`config.mk`:
```
export PLATFORM = asap7
export DESIGN_NAME = pll_lock_reset_seq
export DESIGN_NICKNAME = d
export VERILOG_FILES = /design/src/rtl/pll_lock_reset_seq_pkg.sv /design/src/rtl/pll_lock_reset_seq_sync.sv /design/src/rtl/pll_lock_reset_seq.sv
export SDC_FILE = /design/constraint.sdc
export NUM_CORES = 1
export LEC_CHECK = 0
export ABC_AREA = 1
export BUFFER_PORTS_ARGS = -buffer_cell BUFx4_ASAP7_75t_R
export CORE_ASPECT_RATIO = 1.25
export CORE_UTILIZATION = 45
export CORNER = BC
export DETAILED_ROUTE_END_ITERATION = 12
export PLACE_DENSITY = 0.67
export SETUP_SLACK_MARGIN = 50.0
export SYNTH_ARGS = -nofsm -noshare
export SYNTH_HDL_FRONTEND = slang
export SYNTH_SLANG_ARGS = --single-unit
```
`constraint.sdc`:
```
# times in ps, capacitances in fF
create_clock -name clock -period 200 [get_ports clock]
set_input_delay 30 -clock clock [delete_from_list [all_inputs] [get_ports clock]]
set_output_delay 30 -clock clock [all_outputs]
set_load 3 [all_outputs]
```
`src/rtl/pll_lock_reset_seq_pkg.sv`:
```
// Shared definitions for the PLL lock reset sequencer: state encoding,
// relock counter width, PLL reset pulse length and a small width helper.
`timescale 1ns/1ps
package pll_lock_reset_seq_pkg;

    // State encoding is visible on the debug port, so the values are fixed.
    typedef enum logic [1:0] {
        WAIT_LOCK = 2'd0,
        STABILIZE = 2'd1,
        RUN       = 2'd2,
        LOST      = 2'd3
    } state_e;

    localparam int RELOCK_W      = 8;
    localparam int PLL_RST_PULSE = 16;

    // Larger of two integers, used to size shared counters.
    function automatic int max2(input int a, input int b);
        return (a > b) ? a : b;
    endfunction

endpackage

```
`src/rtl/pll_lock_reset_seq_sync.sv`:
```
// Two-flop synchronizer for asynchronous level inputs. Asynchronous
// active-high reset clears both stages to 0.
`timescale 1ns/1ps
module sync_2ff #(
    parameter int WIDTH = 1
) (
    input  logic             clk_i,
    input  logic             rst_i,
    input  logic [WIDTH-1:0] d_i,
    output logic [WIDTH-1:0] q_o
);

    logic [WIDTH-1:0] meta_q;
    logic [WIDTH-1:0] sync_q;

    // First stage may go metastable; second stage gives it a full cycle to settle.
    always_ff @(posedge clk_i or posedge rst_i) begin
        if (rst_i) begin
            meta_q <= '0;
            sync_q <= '0;
        end else begin
            meta_q <= d_i;
            sync_q <= meta_q;
        end
    end

    assign q_o = sync_q;

endmodule

```
`src/rtl/pll_lock_reset_seq.sv`:
```
// Reset sequencer downstream of the board PLL. Filters the asynchronous
// PLL lock flag and releases rst_out only after lock has been stable for
// STABLE_CYCLES; re-asserts it for at least HOLD_CYCLES on a sustained
// loss of lock. Optional macro LOCK_TIMEOUT_EN adds a PLL reset pulse
// after LOCK_TIMEOUT cycles spent waiting for lock.
`timescale 1ns/1ps
module pll_lock_reset_seq
    import pll_lock_reset_seq_pkg::*;
#(
    parameter int STABLE_CYCLES = 65536,
    parameter int HOLD_CYCLES   = 256,
    parameter int LOSS_FILTER   = 4,
    parameter int LOCK_TIMEOUT  = 2500000
) (
    input  logic                clock,
    input  logic                reset,
    input  logic                locked,
    output logic                rst_out,
    output logic                ready,
    output logic [1:0]          state,
    output logic [RELOCK_W-1:0] relock_count,
    output logic                pll_rst
);

    // One counter serves both STABILIZE and LOST; they are never active together.
    localparam int CNT_W  = max2(1, $clog2(max2(STABLE_CYCLES, HOLD_CYCLES)));
    localparam int LCNT_W = max2(1, $clog2(LOSS_FILTER));

    // Reject parameter values the counters cannot honour.
    if (STABLE_CYCLES < 2) begin : g_bad_stable
        $error("STABLE_CYCLES must be >= 2");
    end
    if (HOLD_CYCLES < 1) begin : g_bad_hold
        $error("HOLD_CYCLES must be >= 1");
    end
    if (LOSS_FILTER < 1) begin : g_bad_loss
        $error("LOSS_FILTER must be >= 1");
    end
    if (LOCK_TIMEOUT < 1) begin : g_bad_timeout
        $error("LOCK_TIMEOUT must be >= 1");
    end

    logic                locked_s;
    state_e              state_q, state_d;
    logic [CNT_W-1:0]    cnt_q, cnt_d;
    logic [LCNT_W-1:0]   lcnt_q, lcnt_d;
    logic [RELOCK_W-1:0] relock_q, relock_d;
    logic                rst_out_q, rst_out_d;
    logic                ready_q, ready_d;

    sync_2ff #(
        .WIDTH (1)
    ) u_lock_sync (
        .clk_i (clock),
        .rst_i (reset),
        .d_i   (locked),
        .q_o   (locked_s)
    );

    // State register.
    always_ff @(posedge clock or posedge reset) begin
        if (reset) begin
            state_q <= WAIT_LOCK;
        end else begin
            state_q <= state_d;
        end
    end

    // Next-state and counter update logic.
    always_comb begin
        state_d  = state_q;
        cnt_d    = cnt_q;
        lcnt_d   = '0;
        relock_d = relock_q;
        case (state_q)
            WAIT_LOCK: begin
                cnt_d = '0;
                if (locked_s) begin
                    state_d = STABILIZE;
                end
            end
            STABILIZE: begin
                if (!locked_s) begin
                    state_d = WAIT_LOCK;
                    cnt_d   = '0;
                end else if (cnt_q == CNT_W'(STABLE_CYCLES - 1)) begin
                    state_d = RUN;
                    cnt_d   = '0;
                end else begin
                    cnt_d = cnt_q + 1'b1;
                end
            end
            RUN: begin
                cnt_d = '0;
                if (!locked_s) begin
                    if (lcnt_q == LCNT_W'(LOSS_FILTER - 1)) begin
                        state_d = LOST;
                        if (relock_q != '1) begin
                            relock_d = relock_q + 1'b1;
                        end
                    end else begin
                        lcnt_d = lcnt_q + 1'b1;
                    end
                end
            end
            LOST: begin
                // Lock state is ignored here: the hold time is unconditional.
                if (cnt_q == CNT_W'(HOLD_CYCLES - 1)) begin
                    state_d = WAIT_LOCK;
                    cnt_d   = '0;
                end else begin
                    cnt_d = cnt_q + 1'b1;
                end
            end
            default: begin
                state_d = WAIT_LOCK;
                cnt_d   = '0;
            end
        endcase
    end

    // Outputs decoded from the next state so they move on the same edge as state.
    always_comb begin
        rst_out_d = (state_d != RUN);
        ready_d   = (state_d == RUN);
    end

    // Counter and output registers.
    always_ff @(posedge clock or posedge reset) begin
        if (reset) begin
            cnt_q     <= '0;
            lcnt_q    <= '0;
            relock_q  <= '0;
            rst_out_q <= 1'b1;
            ready_q   <= 1'b0;
        end else begin
            cnt_q     <= cnt_d;
            lcnt_q    <= lcnt_d;
            relock_q  <= relock_d;
            rst_out_q <= rst_out_d;
            ready_q   <= ready_d;
        end
    end

    assign rst_out      = rst_out_q;
    assign ready        = ready_q;
    assign state        = state_q;
    assign relock_count = relock_q;

`ifdef LOCK_TIMEOUT_EN
    localparam int TO_W    = max2(1, $clog2(LOCK_TIMEOUT));
    localparam int PULSE_W = max2(1, $clog2(PLL_RST_PULSE));

    logic [TO_W-1:0]    to_cnt_q, to_cnt_d;
    logic [PULSE_W-1:0] pulse_cnt_q, pulse_cnt_d;
    logic               pll_rst_q, pll_rst_d;

    // Timeout counter runs only in WAIT_LOCK; a started pulse always runs to completion.
    always_comb begin
        to_cnt_d    = to_cnt_q;
        pulse_cnt_d = pulse_cnt_q;
        pll_rst_d   = pll_rst_q;
        if (pll_rst_q) begin
            to_cnt_d = '0;
            if (pulse_cnt_q == '0) begin
                pll_rst_d = 1'b0;
            end else begin
                pulse_cnt_d = pulse_cnt_q - 1'b1;
            end
        end else if (state_q == WAIT_LOCK) begin
            if (to_cnt_q == TO_W'(LOCK_TIMEOUT - 1)) begin
                pll_rst_d   = 1'b1;
                pulse_cnt_d = PULSE_W'(PLL_RST_PULSE - 1);
                to_cnt_d    = '0;
            end else begin
                to_cnt_d = to_cnt_q + 1'b1;
            end
        end else begin
            to_cnt_d = '0;
        end
    end

    // Timeout and pulse registers.
    always_ff @(posedge clock or posedge reset) begin
        if (reset) begin
            to_cnt_q    <= '0;
            pulse_cnt_q <= '0;
            pll_rst_q   <= 1'b0;
        end else begin
            to_cnt_q    <= to_cnt_d;
            pulse_cnt_q <= pulse_cnt_d;
            pll_rst_q   <= pll_rst_d;
        end
    end

    assign pll_rst = pll_rst_q;
`else
    assign pll_rst = 1'b0;
`endif

endmodule

```
### Word level (Yosys, flattened, before mapping)

Cells that the tools add are included.

| storage, ports and cells | value |
|---|---|
| register bits after elaboration | 32 |
| input port bits | 3 |
| output and inout port bits | 13 |
| word-level logic and storage cells | 38 |

| cells by class | value |
|---|---|
| add/sub/neg operators | 3 |
| equality and inequality tests | 9 |
| multiplexer cells | 14 |
| bitwise logic cells | 1 |
| reduce and logical (&&, ||, !) cells | 3 |

Operators by type and width:

| operator | count |
|---|---|
| $mux W16 | 3 |
| $pmux W16 S3 | 1 |
| $mux W2 | 9 |
| $add A16 B1 Y16 const B | 1 |
| $eq A16 B16 Y1 const B | 1 |
| $eq A16 B8 Y1 const B | 1 |
| $add A8 B1 Y8 const B | 1 |
| $eq A2 B2 Y1 const B | 4 |
| $ne A8 B8 Y1 const B | 1 |
| $pmux W2 S4 | 1 |
| $reduce_and A4 Y1 | 1 |
| $add A2 B1 Y2 const B | 1 |
| $eq A2 B1 Y1 const B | 1 |
| $logic_not A2 Y1 | 1 |
| $ne A2 B2 Y1 const B | 1 |
| $reduce_or A2 Y1 | 1 |
| $not A1 Y1 | 1 |

### Longest topological paths before layout

Gate-level depths: netlist of the first run.

| depth | value |
|---|---|
| word-level depth | 5 |
| mapped depth | 8 |
| gate-level depth less buffers | 8 |

### Modules after synthesis

From an unflattened synthesis of the first run, not the netlist that was laid out.

| second synthesis, totals | value |
|---|---|
| cell total of the unflattened synthesis | 193 |
| area total of the unflattened synthesis | 27.556 sq um |

Modules (own cells, without submodules):

| module | instances | cells an instance | area an instance (sq um) | sequential area each (sq um) |
|---|---|---|---|---|
| pll_lock_reset_seq | 1 | 187 | 26.536 | 11.372 |
| sync_2ff | 1 | 6 | 1.021 | 0.758 |

### Worst setup path before layout of the first run

No wires, ideal clock.

| timing | value |
|---|---|
| path type | register to register |
| from | register cnt_q[0] |
| to | register rst_out_q, in the netlist rst_out |
| library setup time | 15.6 ps |
| arrival time | 188.3 ps |
| data required time | 184.4 ps |
| setup slack | -3.9 ps |
| stages on the path, launching flop included | 8 |
| path buffers | 1 |
| period minus slack after synthesis | 203.9 ps |
| path through | DFFASRHQNx1 NOR2x2 NAND2x2 NOR2x2 NAND3x2 AOI21x1 BUFx6f NAND3x1 |

| between the ends | value |
|---|---|
| cells in the longest elaborated chain, start to end | 5 |
| elaborated cells between the ends (all ways) | 7 |
| classes of those cells | 3 x eq/ne; 4 x mux |

Ends and longest elaborated chain:

| element | line | source |
|---|---|---|
| start: declaration | pll_lock_reset_seq.sv:45 | `logic [CNT_W-1:0] cnt_q, cnt_d;` |
| start signal: assignment | pll_lock_reset_seq.sv:137 | `cnt_q <= cnt_d;` |
| $eq A16 B16 Y1 | pll_lock_reset_seq.sv:86 | `end else if (cnt_q == CNT_W'(STABLE_CYCLES - 1)) begin` |
| $mux W2 | pll_lock_reset_seq.sv:86 |  |
| $mux W2 | pll_lock_reset_seq.sv:83 | `if (!locked_s) begin` |
| $pmux W2 S4 (*) | pll_lock_reset_seq.sv:75 | `case (state_q)` |
| $ne A2 B2 Y1 (*) | pll_lock_reset_seq.sv:124 | `rst_out_d = (state_d != RUN);` |
| net rst_out_d | pll_lock_reset_seq.sv:48 | `logic rst_out_q, rst_out_d;` |
| end signal: assignment | pll_lock_reset_seq.sv:140 | `rst_out_q <= rst_out_d;` |
| end: declaration | pll_lock_reset_seq.sv:48 |  |

Mark *: on every way through the listed nets, which the timed path passes. The rest lies on a longest branch.
A chain may end at the register's enable or synchronous reset.

### Worst setup path after layout of the first run

| timing | value |
|---|---|
| from | register cnt_q[0] |
| to | register cnt_q[1] |

| between the ends | value |
|---|---|
| cells in the longest elaborated chain, start to end | 4 |
| elaborated cells between the ends (all ways) | 7 |
| classes of those cells | 1 x add/sub; 2 x eq/ne; 4 x mux |

Ends and longest elaborated chain:

| element | line |
|---|---|
| $add A16 B1 Y16 / $eq A16 B16 Y1 (equally long branches) | pll_lock_reset_seq.sv:90, pll_lock_reset_seq.sv:112, pll_lock_reset_seq.sv:86 |
| $mux W16 | pll_lock_reset_seq.sv:86 |
| $mux W16 | pll_lock_reset_seq.sv:83 |
| $pmux W16 S3 (*) | pll_lock_reset_seq.sv:75 |
| net cnt_d[1] | pll_lock_reset_seq.sv:45 |

Marks and branches as above.

==> results, run 1 <==
- The flow ran to the end, and the final reports show no timing, DRC or antenna violations.
- For this run, design rule violations remaining after detail routing come to 0.
- Across the VDD grid, the largest voltage drop is 4608 µV.
- The synthesized flop and latch total is 32.
- The post-detailed-route count of antenna-violating nets is 0.
- The clock period minus final worst setup slack is 175.2 ps.
- The initial utilization of the core area, before any placement, comes to 46.86%.
- In the synthesized netlist the async set-or-reset flop fraction comes to 100.0%.
- The post-layout total power is 0.0006752 W.
- The total iterations of the first detailed-routing run is 2.
- The count of max-cap constraint violations is 0.
- The worst setup path is of the register to register kind.
- In this run the core area contains 31 standard-cell rows.
- The count of final hold-check violations was 0.
- Walking the worst path, the cells encountered are NOR2x2 -> NAND2x2 -> NOR2x2 -> AOI21x1 -> AOI21x1 -> BUFx6f -> NOR3x1.
- Ranked by instance count, the synthesized netlist is headed by DFFASRHQNx1 (32), INVx1 (31), NOR2x1 (31).
- The ratio of cells with drive above 1 in the final layout is 40.34%.
- The number of buffer and inverter instances along the worst setup path is 1.
- Clock latency on the worst-skew pair, taken at its later pin, is 37 ps.
- The initial detailed-routing violation count is 11.
- The final worst hold slack is 5.436 ps.
- Using the TritonRoute via totals, the vias-per-cell ratio works out to 5.003.
- From synthesis to final layout, the design area changed by 40.27%.
- The boundary pin count is 16.
- The number of global-route vias before repair is 1,738.
- Dividing total power by cell area gives a power density of 17,900 nW/µm².
- The congestion estimate from routability-driven global placement came to 0.5408.
- For this block, the via count after detailed routing is 1,761.
- In the synthesized netlist the dominant register cell turns out to be DFFASRHQNx1.
- The final number of max-transition violations was 0.
- The maximum single-stage delay on the critical path is 52 ps.
- The worst setup path is captured at a register.
- The cell with the most instances after synthesis is DFFASRHQNx1.
- During placement, the flow inserted port buffers numbering 14.
- Summed over its instances, the top area cell type makes up 45.09% of the synthesized netlist area.
- In this run the static leakage power is 21.74 nW.
- The cell with the largest stage delay on the worst path is DFFASRHQNx1.
- The clock transition at the register clock pins on the worst setup and hold paths after CTS is 24 ps.
- TritonCTS built the clock tree.
- Dividing the synthesized area by the synthesized cell count gives 0.1454 µm².
- The largest net degree at the start of global routing is 19.
- The family with the most delay on the worst path is simple AND/OR/NAND/NOR gates.
- The clock root buffer is BUFx2.
- 0 antenna diodes ended up in the layout.
- Headroom to the max-slew limit came out at 69.63%.
- The number of clock buffers added by TritonCTS is 5.
- The floorplan step defined a die boundary enclosing 94.89 µm².
- The M3 usage is 13.35%.
- Setup repair after global routing could not meet its margin everywhere.
- Setup violations remaining at the end of the flow were counted as 0.
- At the worst endpoint, the arrival time is 198 ps.
- The worst setup path is launched from a register.
- The core area is 57.40 µm².
- Summing every instance area after synthesis gives 26.90 µm².
- In the post-route analysis, the smallest setup slack over all paths is 24.79 ps.
- The clock tree synthesis step divided the H-tree into 2 levels.
- After synthesis, the cell types taking the most area are DFFASRHQNx1 (45%), NOR2x1 (10%), NAND2x1 (6.8%).
- The actual slew at the worst max-slew pin is 97.19 ps.
- The final wirelength is 431 µm.
- The count of warnings emitted by yosys is 1.
- The data required time at the worst endpoint is 222 ps.
- The path class of the lowest-slack min-delay path is input pin to register.
- The clock passes through at most 2 buffers.
- Global routing used 6.110% of the available tracks across all layers.
- Of all nets on the critical path, the largest fanout is 7.
- For this run the aggregate overflow at the end of global routing stands at 0.
- The average wire per cell in the routed design is 1.224 µm.
- The setup slack after placement is 8.425 ps.
- The number of nets in the layout is 292.
- The die is 8.915 µm wide.
- The post-synthesis cell count is 185.
- At the end of the flow the core is filled with cells to 65.74%.
- The count of distinct cell types in the synthesized netlist is 23.
- The most used routing layer in global routing is M3.
- The number of clock sinks is 32.
- Global routing consumed, on the M2 layer, 12.31% of the routing resources.
- Setup total negative slack on the finished layout was measured at 0 ps.
- DFFASRHQNx1 takes more of the synthesized area than any other cell.
- The die is 10.64 µm tall.
- The global routing usage on M4 is 2.154%.
- Between clock sinks in the finished design, the worst skew comes to 3.970 ps.
- Static timing analysis puts the maximum clock frequency at 5.708 GHz.
- The first global-routing pass estimated 733 µm of wire.
- The detailed placer's ending HPWL is 297.2 µm.
- After layout, the worst path uses 87.60% of the clock period.
- Sequential elements use 45.09% of the synthesized area.
state kept, by name, indices dropped and copies added, names as in the netlist:
| register | flops |
|---|---|
| cnt_q | 16 |
| relock_count | 8 |
| lcnt_q | 2 |
| state | 2 |
| ready | 1 |
| rst_out | 1 |
| u_lock_sync.meta_q | 1 |
| u_lock_sync.q_o | 1 |
layout by cell type, fill, tap and decap left out, types with 10 or more instances in the layout:
cell / instances
BUFx3: 48
DFFASRHQNx1: 32
TIEHIx1: 32
NOR2x1: 30
INVx1: 22
NAND2x1: 20
AND2x2: 11
AOI21x1: 10
BUFx6f: 10
area by class of cell:
cell class / instances / area, µm²
sequential: 32 / 12.13
tap: 62 / 1.808
multi-input combinational: 117 / 13.28
timing repair buffer: 68 / 6.721
clock buffer: 7 / 0.6707
inverter: 32 / 1.604
tie: 33 / 1.443
clock inverter: 1 / 0.07290
fill: 308 / 19.67
cells by family after synthesis:
logic type / count (synthesis) / synth area share [%]
simple gates: 86 / 32.95
xor+xnor: 12 / 7.154
other cells: 2 / 0.3252
buf+inv: 34 / 6.070
flops: 32 / 45.09
compound gates: 19 / 8.401
metrics by stage:
step | area, µm² | std cells
final | 37.73 | 352
after global placement | 32.06 | 298
after global routing | 37.73 | 352
after detailed placement | 32.06 | 298
after CTS | 36.46 | 339
after floorplan | 28.29 | 216
path summary, 6_finish.rpt:
| kind | slack [ps] | endpoint | depth (start not counted) | startpoint |
|---|---|---|---|---|
| max | 25 | cnt_q[1] | 7 | cnt_q[0] |
| min | 5 | u_lock_sync.meta_q | 2 | locked |
| max reg2reg | 25 | cnt_q[1] | 7 | cnt_q[0] |
| min reg2reg | 32 | u_lock_sync.q_o | 1 | u_lock_sync.meta_q |
| max in group asynchronous | 127 | cnt_q[13] | 3 | reset |
| min in group asynchronous | 16 | cnt_q[12] | 2 | reset |
metal layers:
layer | routed length, µm | part of all wire, %
M4 | 23 | 5.3
M3 | 234 | 54
M6 | 0 | 0
M2 | 163 | 38
M5 | 9 | 2.1
M7 | 0 | 0
where the power goes:
| part | total [W] | internal, W | switching (W) | leakage [nW] |
|---|---|---|---|---|
| clock network | 0.000159 | 0.0000762 | 0.0000832 | 0.538 |
| registers | 0.000209 | 0.000189 | 0.0000196 | 3.31 |
| logic | 0.000307 | 0.000138 | 0.000169 | 17.9 |
what timing repair did:
action / in CTS / in global routing
endpoints found under the setup margin: 38 / 38
hold buffers: 1 / 0
resized for setup: 30 / 4
setup buffers: 32 / 13
pin swaps: 23 / 8
endpoints found under the hold margin: 1 / 0
Note: power is estimated with default switching activity, not from simulation.
==> run 2: changes to the inputs <==
--- a/config.mk
+++ b/config.mk
@@ -8,11 +8,11 @@
 export ABC_AREA = 1
 export BUFFER_PORTS_ARGS = -buffer_cell BUFx4_ASAP7_75t_R
 export CORE_ASPECT_RATIO = 1.25
-export CORE_UTILIZATION = 45
+export CORE_UTILIZATION = 30
 export CORNER = BC
 export DETAILED_ROUTE_END_ITERATION = 12
-export PLACE_DENSITY = 0.67
 export SETUP_SLACK_MARGIN = 50.0
+export SLEW_MARGIN = 20
 export SYNTH_ARGS = -nofsm -noshare
 export SYNTH_HDL_FRONTEND = slang
 export SYNTH_SLANG_ARGS = --single-unit
==> run 2 against run 1 <==
Net effect:
- wire length grew 3.0%
- largest cell class unchanged
- clock-buffer cell count is the same
- first-iteration DRC count is the same
- worst hold slack gained 1.6 ps
- clock power shrank 5%
- cell count grew 3.7%
- sequential share of layout area shrank 0.33 points
- core utilization shrank 22 points
- combinational power grew 6%
- die area grew 39%
- non-clock buffer count is the same
- critical path depth is the same
==> results, run 2 (same netlist as run 1, synthesis figures left out) <==
- The count of max-cap constraint violations is 0 (unchanged).
- The kind of critical path is register to register.
- The final design area excluding fillers is 38.13 µm² (+1.0%).
- The path class of the lowest-slack min-delay path is input pin to register.
- The number of H-tree levels came to 2 (unchanged).
- The signal on the critical path passes through NOR2x2 -> NAND2x2 -> NOR2x2 -> AOI21x1 -> AOI21x1 -> BUFx3 -> AOI21x1.
- The final number of max-transition violations is 0 (unchanged).
- The total leakage power was 21.37 nW (-1.7%).
- The total iterations of the first detailed-routing run is 2 (unchanged).
- The run finished with clean final reports.
- The detailed placer's ending HPWL is 317.8 µm (+6.9%).
- The total of fill cells in the finished design was 455 (+48%).
- The average wire per cell in the routed design is 1.216 µm (-0.65%).
- The flip-flop count of the largest register, all copies and words added is 16 (unchanged).
- The power per cell area is 17,910 nW/µm² (about the same).
- The cell with the largest stage delay on the worst path is DFFASRHQNx1.
- In this run the clock root is driven by a BUFx2.
- The number of nets in the layout is 292 (unchanged).
- The final wirelength is 444 µm (+3.0%).
- The maximum net fanout on the critical path was 7 (unchanged).
- The final weighted congestion in routability-driven placement is 0.4991 (-7.7%).
- The setup total negative slack is 0 ps (unchanged).
- The total of endpoints with negative setup slack in the final report came to 0 (unchanged).
- The core area was 86.43 µm² (+51%).
- In the layout the commonest cells are BUFx3 (50), DFFASRHQNx1 (32), TIEHIx1 (32).
- The x dimension of the die is 10.47 µm (+17%).
- The initial detailed-routing violation count is 11 (unchanged).
- The ratio of cells with drive above 1 in the final layout was 40.83% (+0.49 points).
- TritonCTS built the clock tree.
- The total overflow reported by the global router is 0 (unchanged).
- The number of clock buffers inserted by TritonCTS came to 5 (unchanged).
- The latest clock arrival within the worst-skew pair is 36 ps (about the same).
- The worst clock skew on the final layout is 2.735 ps (-1.235 ps).
- STA classifies the critical path endpoint as a register.
- The post-layout total power is 0.0006828 W (+1.1%).
- The post-detailed-route count of antenna-violating nets came to 0 (unchanged).
- The starting density of the core is 31.12% (-16 points).
- The data required time at the worst endpoint is 223 ps (about the same).
- The number of clock sinks is 32 (unchanged).
- The floorplan die height is 12.59 µm (+18%).
- The boundary pin count came to 16 (unchanged).
- The number of port buffers is 14 (unchanged).
- The via count normalized by instance count came to 4.767 (-4.7%).
- The largest net degree at the start of global routing came to 15 (-4).
- The number of global-route vias before repair came to 1,730 (-0.46%).
- The leading cell type in the layout, fill and taps excluded is BUFx3.
- The post-route fraction of the period consumed by the critical path is 89.39% (+1.8 points).
- The clock period minus final worst setup slack came to 178.8 ps (+3.580 ps).
- The routed via count is 1,740 (-1.2%).
- The highest clock rate came to 5.593 GHz (-2.0%).
- The family with the most delay on the worst path is flip-flops.
- The clock transition at the register clock pins on the worst setup and hold paths after CTS is 21 ps (-3 ps).
- The total routing usage reported by global routing is 4.370% (-1.7 points).
- The maximum single-stage delay on the critical path is 51 ps (about the same).
- More flip-flops sit in one register than any other, and that register is cnt_q.
- The cell area reported after detailed placement is 32.67 µm² (+1.9%).
- The maximum number of buffers from clock root to sink is 2 (unchanged).
- The standard-cell row count was 38 (+23%).
- The cell that appears most often on the critical path is AOI21x1.
- Setup repair after global routing could not meet its margin everywhere.
- The number of buffer and inverter instances along the worst setup path is 1 (unchanged).
- The actual slew at the worst max-slew pin is 92.25 ps (-4.940 ps).
- The relative max-transition margin is 71.17% (+1.5 points).
- The maximum resistive drop on vdd came to 3860 µV (-16%).
- The global-route wire length before repair is 757 µm (+3.3%).
- The count of antenna diodes in the layout is 0 (unchanged).
- The launching element type of the critical path is a register.
- The count of final hold-check violations is 0 (unchanged).
- Compared with the post-synthesis result, the final layout area differs by 41.73%.
- The die footprint is 131.8 µm² (+39%).
- The data arrival time of the critical path is 202 ps (+4 ps).
- The detailed-route DRC error count is 0 (unchanged).
-- run 2: what timing repair did --
action / CTS / global route
hold buffers: 1 / 0
pin swaps: 14 / 20
setup buffers: 31 / 10
endpoints found under the setup margin: 38 / 38
hold endpoints to repair: 1 / 0
cloned: 0 / 1
resized for setup: 26 / 10
-- run 2: path summary, 6_finish.rpt --
kind                                     from            endpoint  slack [ps]  depth (start not counted)
min                                    locked  u_lock_sync.meta_q           7                          2
max                                  cnt_q[0]            state[0]          21                          7
min in group asynchronous               reset            cnt_q[0]          16                          2
max in group asynchronous               reset           cnt_q[10]         128                          3
min reg2reg                u_lock_sync.meta_q     u_lock_sync.q_o          31                          1
max reg2reg                          cnt_q[0]            state[0]          21                          7
-- run 2: per-stage QoR --
| step | worst slack [ps] | utilization (%) | hold slack, ps | cells |
|---|---|---|---|---|
| 2_1_floorplan | 0.8925 | - | 20.03 | 216 |
| 3_3_place_gp | 16.32 | 37.80 | 31.45 | 315 |
| 3_5_place_dp | 14.30 | 37.80 | 31.39 | 315 |
| 4_1_cts | 19.38 | 42.66 | 5.331 | 354 |
| 5_1_grt | 14.30 | 44.11 | 3.840 | 365 |
| 6_report | 21.21 | 44.11 | 6.994 | 365 |
-- run 2: area by class of cell --
cell class | instances | area, µm² | share of cell area, %
multi-input cells | 117 | 13.47 | 35.33
flip-flops and latches | 32 | 12.13 | 31.82
repair buffers | 68 | 6.576 | 17.25
well taps | 76 | 2.216 | 5.813
inverters | 32 | 1.618 | 4.245
tie cells | 33 | 1.443 | 3.786
clock buffers | 7 | 0.6707 | 1.759
-- run 2: power by group --
part	total (W)	switching, W	internal (W)	leakage [nW]
clock network	0.000151	0.0000769	0.0000736	0.489
registers	0.000207	0.0000176	0.000190	3.31
logic	0.000325	0.000176	0.000149	17.6
-- run 2: layer usage --
| layer | part of all wire (%) | up-vias | routed length (µm) | GRT usage [%] |
|---|---|---|---|---|
| M1 | - | 731 | - | - |
| M2 | 39 | 951 | 175 | 9.178 |
| M3 | 54 | 45 | 241 | 9.197 |
| M4 | 3.8 | 13 | 17 | 1.222 |
| M5 | 2.3 | 0 | 10 | 1.699 |
| M6 | 0 | 0 | 0 | 0 |
| M7 | 0 | - | 0 | 0 |
==> run 3: changes to the inputs <==
--- a/config.mk
+++ b/config.mk
@@ -5,7 +5,6 @@
 export SDC_FILE = /design/constraint.sdc
 export NUM_CORES = 1
 export LEC_CHECK = 0
-export ABC_AREA = 1
 export BUFFER_PORTS_ARGS = -buffer_cell BUFx4_ASAP7_75t_R
 export CORE_ASPECT_RATIO = 1.25
 export CORE_UTILIZATION = 30
==> run 3 against run 2 <==
Net effect:
- area after synthesis is 14% lower
- final area is 12% lower
- first-iteration DRC count grew 82%
- flip-flop and latch count did not move
- total power down 51%
- critical path type unchanged
- register-to-register slack worse by 12 ps
- combinational power shrank 90%
- clock skew increased by 0.59 ps
==> results, run 3 <==
- The actual slew at the worst max-slew pin came to 60.25 ps (-32.00 ps).
- The global-route wire length before repair is 755 µm (-0.26%).
- Sorting the synthesized cells by area gives the leading types as DFFASRHQNx1 (52%), OA211x2 (5.5%), XOR2x2 (4.8%).
- The standard-cell row count came to 36 (-5.3%).
- The critical path starts at cnt_q[4].
- The layout-stage area growth over the synthesis result is 44.11%.
- The post-synthesis cell count is 142 (-23%).
- The count of max-cap constraint violations was 0 (unchanged).
- The final wirelength is 461 µm (+3.8%).
- The starting density of the core is 30.44% (-0.68 points).
- The data required time at the worst endpoint is 228 ps (+5 ps).
- Setup repair after global routing could not meet its margin everywhere.
- The CTS tree is built.
- The prevailing post-synth register cell is DFFASRHQNx1.
- The total overflow reported by the global router is 0 (unchanged).
- The number of global-route vias before repair is 1,707 (-1.3%).
- The synthesized flop and latch total was 32 (unchanged).
- The count of distinct cell types in the synthesized netlist was 25 (+8.7%).
- The routed via count is 1,725 (-0.86%).
- STA classifies the critical path startpoint as a register.
- The clock period minus final worst setup slack was 191.1 ps (+12.33 ps).
- The post-synth design cell area was 23.17 µm² (-14%).
- The number of clock buffers inserted by TritonCTS is 5 (unchanged).
- The count of warnings emitted by yosys is 1 (unchanged).
- The die footprint was 116.6 µm² (-12%).
- The detailed placer's ending HPWL was 294.5 µm (-7.3%).
- The total iterations of the first detailed-routing run came to 2 (unchanged).
- The highest clock rate came to 5.232 GHz (-6.5%).
- The async set-or-reset flop fraction in the synthesized netlist was 100.0% (unchanged).
- The proportion of netlist area held by the largest area contributor is 52.36% (+7.3 points).
- The cell with the most instances after synthesis is DFFASRHQNx1.
- The latest clock arrival within the worst-skew pair is 38 ps (about the same).
- The total of endpoints with negative setup slack in the final report is 0 (unchanged).
- The commonest cells after synthesis are DFFASRHQNx1 (32), INVx1 (16), OA211x2 (11).
- The capture point of the worst reg-to-reg path is cnt_q[13].
- The placed instance count is 268 (-15%).
- The count of antenna diodes in the layout came to 0 (unchanged).
- The number of nets in the layout is 242 (-17%).
- The total routing usage reported by global routing came to 5.045% (+0.67 points).
- The final core utilization is 43.87% (-0.24 points).
- The boundary pin count was 16 (unchanged).
- Walking the worst path, the cells encountered are OR5x1 -> BUFx6f -> OR4x1 -> XOR2x2 -> OA21x2.
- The final worst hold slack came to 5.206 ps (-1.788 ps).
- The number of clock sinks is 32 (unchanged).
- The ratio of cells with drive above 1 in the final layout is 50.00% (+9.2 points).
- The startpoint identified for the worst hold timing path is locked.
- The count of final hold-check violations was 0 (unchanged).
- The total leakage power is 20.51 nW (-4.0%).
- The largest net degree at the start of global routing is 25 (+10).
- The x dimension of the die is 9.860 µm (-5.8%).
- The worst clock skew on the final layout was 3.325 ps (+0.5901 ps).
- The number of standard cells in the final layout excluding fillers is 312 (-15%).
- The maximum resistive drop on vdd is 2716 µV (-30%).
- The clock transition at the register clock pins on the worst setup and hold paths after CTS was 22 ps (about the same).
- The core area is 76.11 µm² (-12%).
- The data arrival time of the critical path came to 219 ps (+17 ps).
- The number of H-tree levels is 2 (unchanged).
- The flip-flop count of the largest register, all copies and words added is 16 (unchanged).
- The maximum single-stage delay on the critical path is 45 ps (-6 ps).
- The average wire per cell in the routed design came to 1.478 µm (+21%).
- Leaving out fill and tap cells, the most frequent cells in the layout are BUFx3 (42), DFFASRHQNx1 (32), TIEHIx1 (32).
- The post-route fraction of the period consumed by the critical path came to 95.56% (+6.2 points).
- The final weighted congestion in routability-driven placement is 0.5109 (+2.4%).
- The via count normalized by instance count came to 5.529 (+16%).
- The synthesized area divided by synthesized cell count is 0.1632 µm² (+12%).
- The floorplan die height came to 11.83 µm (-6.0%).
- The relative max-transition margin is 81.17% (+10 points).
- The maximum net fanout on the critical path is 4 (-3).
- The setup slack of the worst register-to-register path was 9 ps (-12 ps).
- The synthesized design spends more area on one cell type than any other, namely DFFASRHQNx1.
- The number of port buffers is 14 (unchanged).
- The detailed-route DRC error count was 0 (unchanged).
- The initial detailed-routing violation count was 20 (+9).
- The launching point of the worst reg2reg path is cnt_q[4].
- The final number of max-transition violations is 0 (unchanged).
- The power per cell area is 10,010 nW/µm² (-44%).
- The flow ran to the end, and the final reports show no timing, DRC or antenna violations.
- The largest individual stage delay along the critical path comes from the cell DFFASRHQNx1.
- Leaving out fill and tap cells, the most frequent cell in the layout is BUFx3.
- The post-layout total power is 0.0003341 W (-51%).
- The last element of the critical path is cnt_q[13].
- The post-detailed-route count of antenna-violating nets is 0 (unchanged).
- The root buffer cell chosen for the clock tree is BUFx2.
- The worst hold path depth came to 2 (unchanged).
- The kind of critical path is register to register.
- The fraction of the yosys area taken by sequential cells was 52.36% (+7.3 points).
- The min-delay analysis places its worst path in the category input pin to register.
- The maximum number of buffers from clock root to sink is 2 (unchanged).
- The worst reg2reg path depth is 5 (-2).
- The type of element capturing the critical path is a register.
- cnt_q holds more flip-flops than any other register.
[run 3: worst max-delay path, delay by kind of cell, from the launching register on]
| kind | cells | cell delay, ps |
|---|---|---|
| AOI/OAI and AO/OA | 1 | 16 |
| xor gates and xnor gates | 1 | 27 |
| buffers and inverters | 1 | 18 |
| DFF | 1 | 45 |
| and+or+nand+nor | 2 | 75 |
[run 3: routing by layer]
metal  global-route usage, %  vias up  wire length (µm)
M7                         0        -                 0
M6                         0        0                 0
M5                     1.794        0                 9
M4                     1.489       11                25
M3                     11.67       71               258
M2                     9.423      975               167
M1                         -      668                 -
[run 3: cell type report]
class | instances | area (µm²)
Sequential cell | 32 | 12.13
Multi-Input combinational cell | 90 | 10.13
Clock inverter | 1 | 0.07290
Tap cell | 72 | 2.100
Clock buffer | 7 | 0.6707
Inverter | 16 | 0.8165
Timing Repair Buffer | 61 | 6.022
Fill cell | 400 | 42.72
Tie cell | 33 | 1.443
[run 3: how the worst min path moves through the flow]
| stage | end | slack, ps |
|---|---|---|
| after floorplan | u_lock_sync.meta_q | 20 |
| after global placement | u_lock_sync.q_o | 31 |
| after detailed placement | u_lock_sync.q_o | 31 |
| after CTS | u_lock_sync.meta_q | 4 |
| after global routing | u_lock_sync.meta_q | 2 |
| final | u_lock_sync.meta_q | 5 |
[run 3: logic make-up after synthesis]
| group | after synthesis | share of synthesized area [%] |
|---|---|---|
| xor gates and xnor gates | 11 | 7.615 |
| and+or+nand+nor | 44 | 18.38 |
| DFF | 32 | 52.36 |
| other | 2 | 0.3776 |
| buffers and inverters | 23 | 6.797 |
| AOI/OAI and AO/OA | 30 | 14.47 |
[run 3: per-stage QoR]
stage          setup WS [ps]  setup TNS (ps)  area [µm²]
4_1_cts                8.606               0       32.79
3_5_place_dp           6.050               0       28.85
5_1_grt                4.233               0       33.39
3_3_place_gp           8.376               0       28.85
2_1_floorplan         -1.732          -6.973       24.87
6_report               8.880               0       33.39
[run 3: what timing repair did]
action	CTS	global route
endpoints found under the setup margin	37	38
hold endpoints to repair	1	0
pin swaps	20	6
hold buffers	1	0
cloned	5	0
gates resized for setup	20	4
setup buffers	24	6
[run 3: where the power goes]
| group | switching [W] | internal (W) | total (W) |
|---|---|---|---|
| Sequential | 0.00000153 | 0.000141 | 0.000143 |
| Combinational | 0.0000204 | 0.0000130 | 0.0000334 |
| Clock | 0.0000819 | 0.0000761 | 0.000158 |
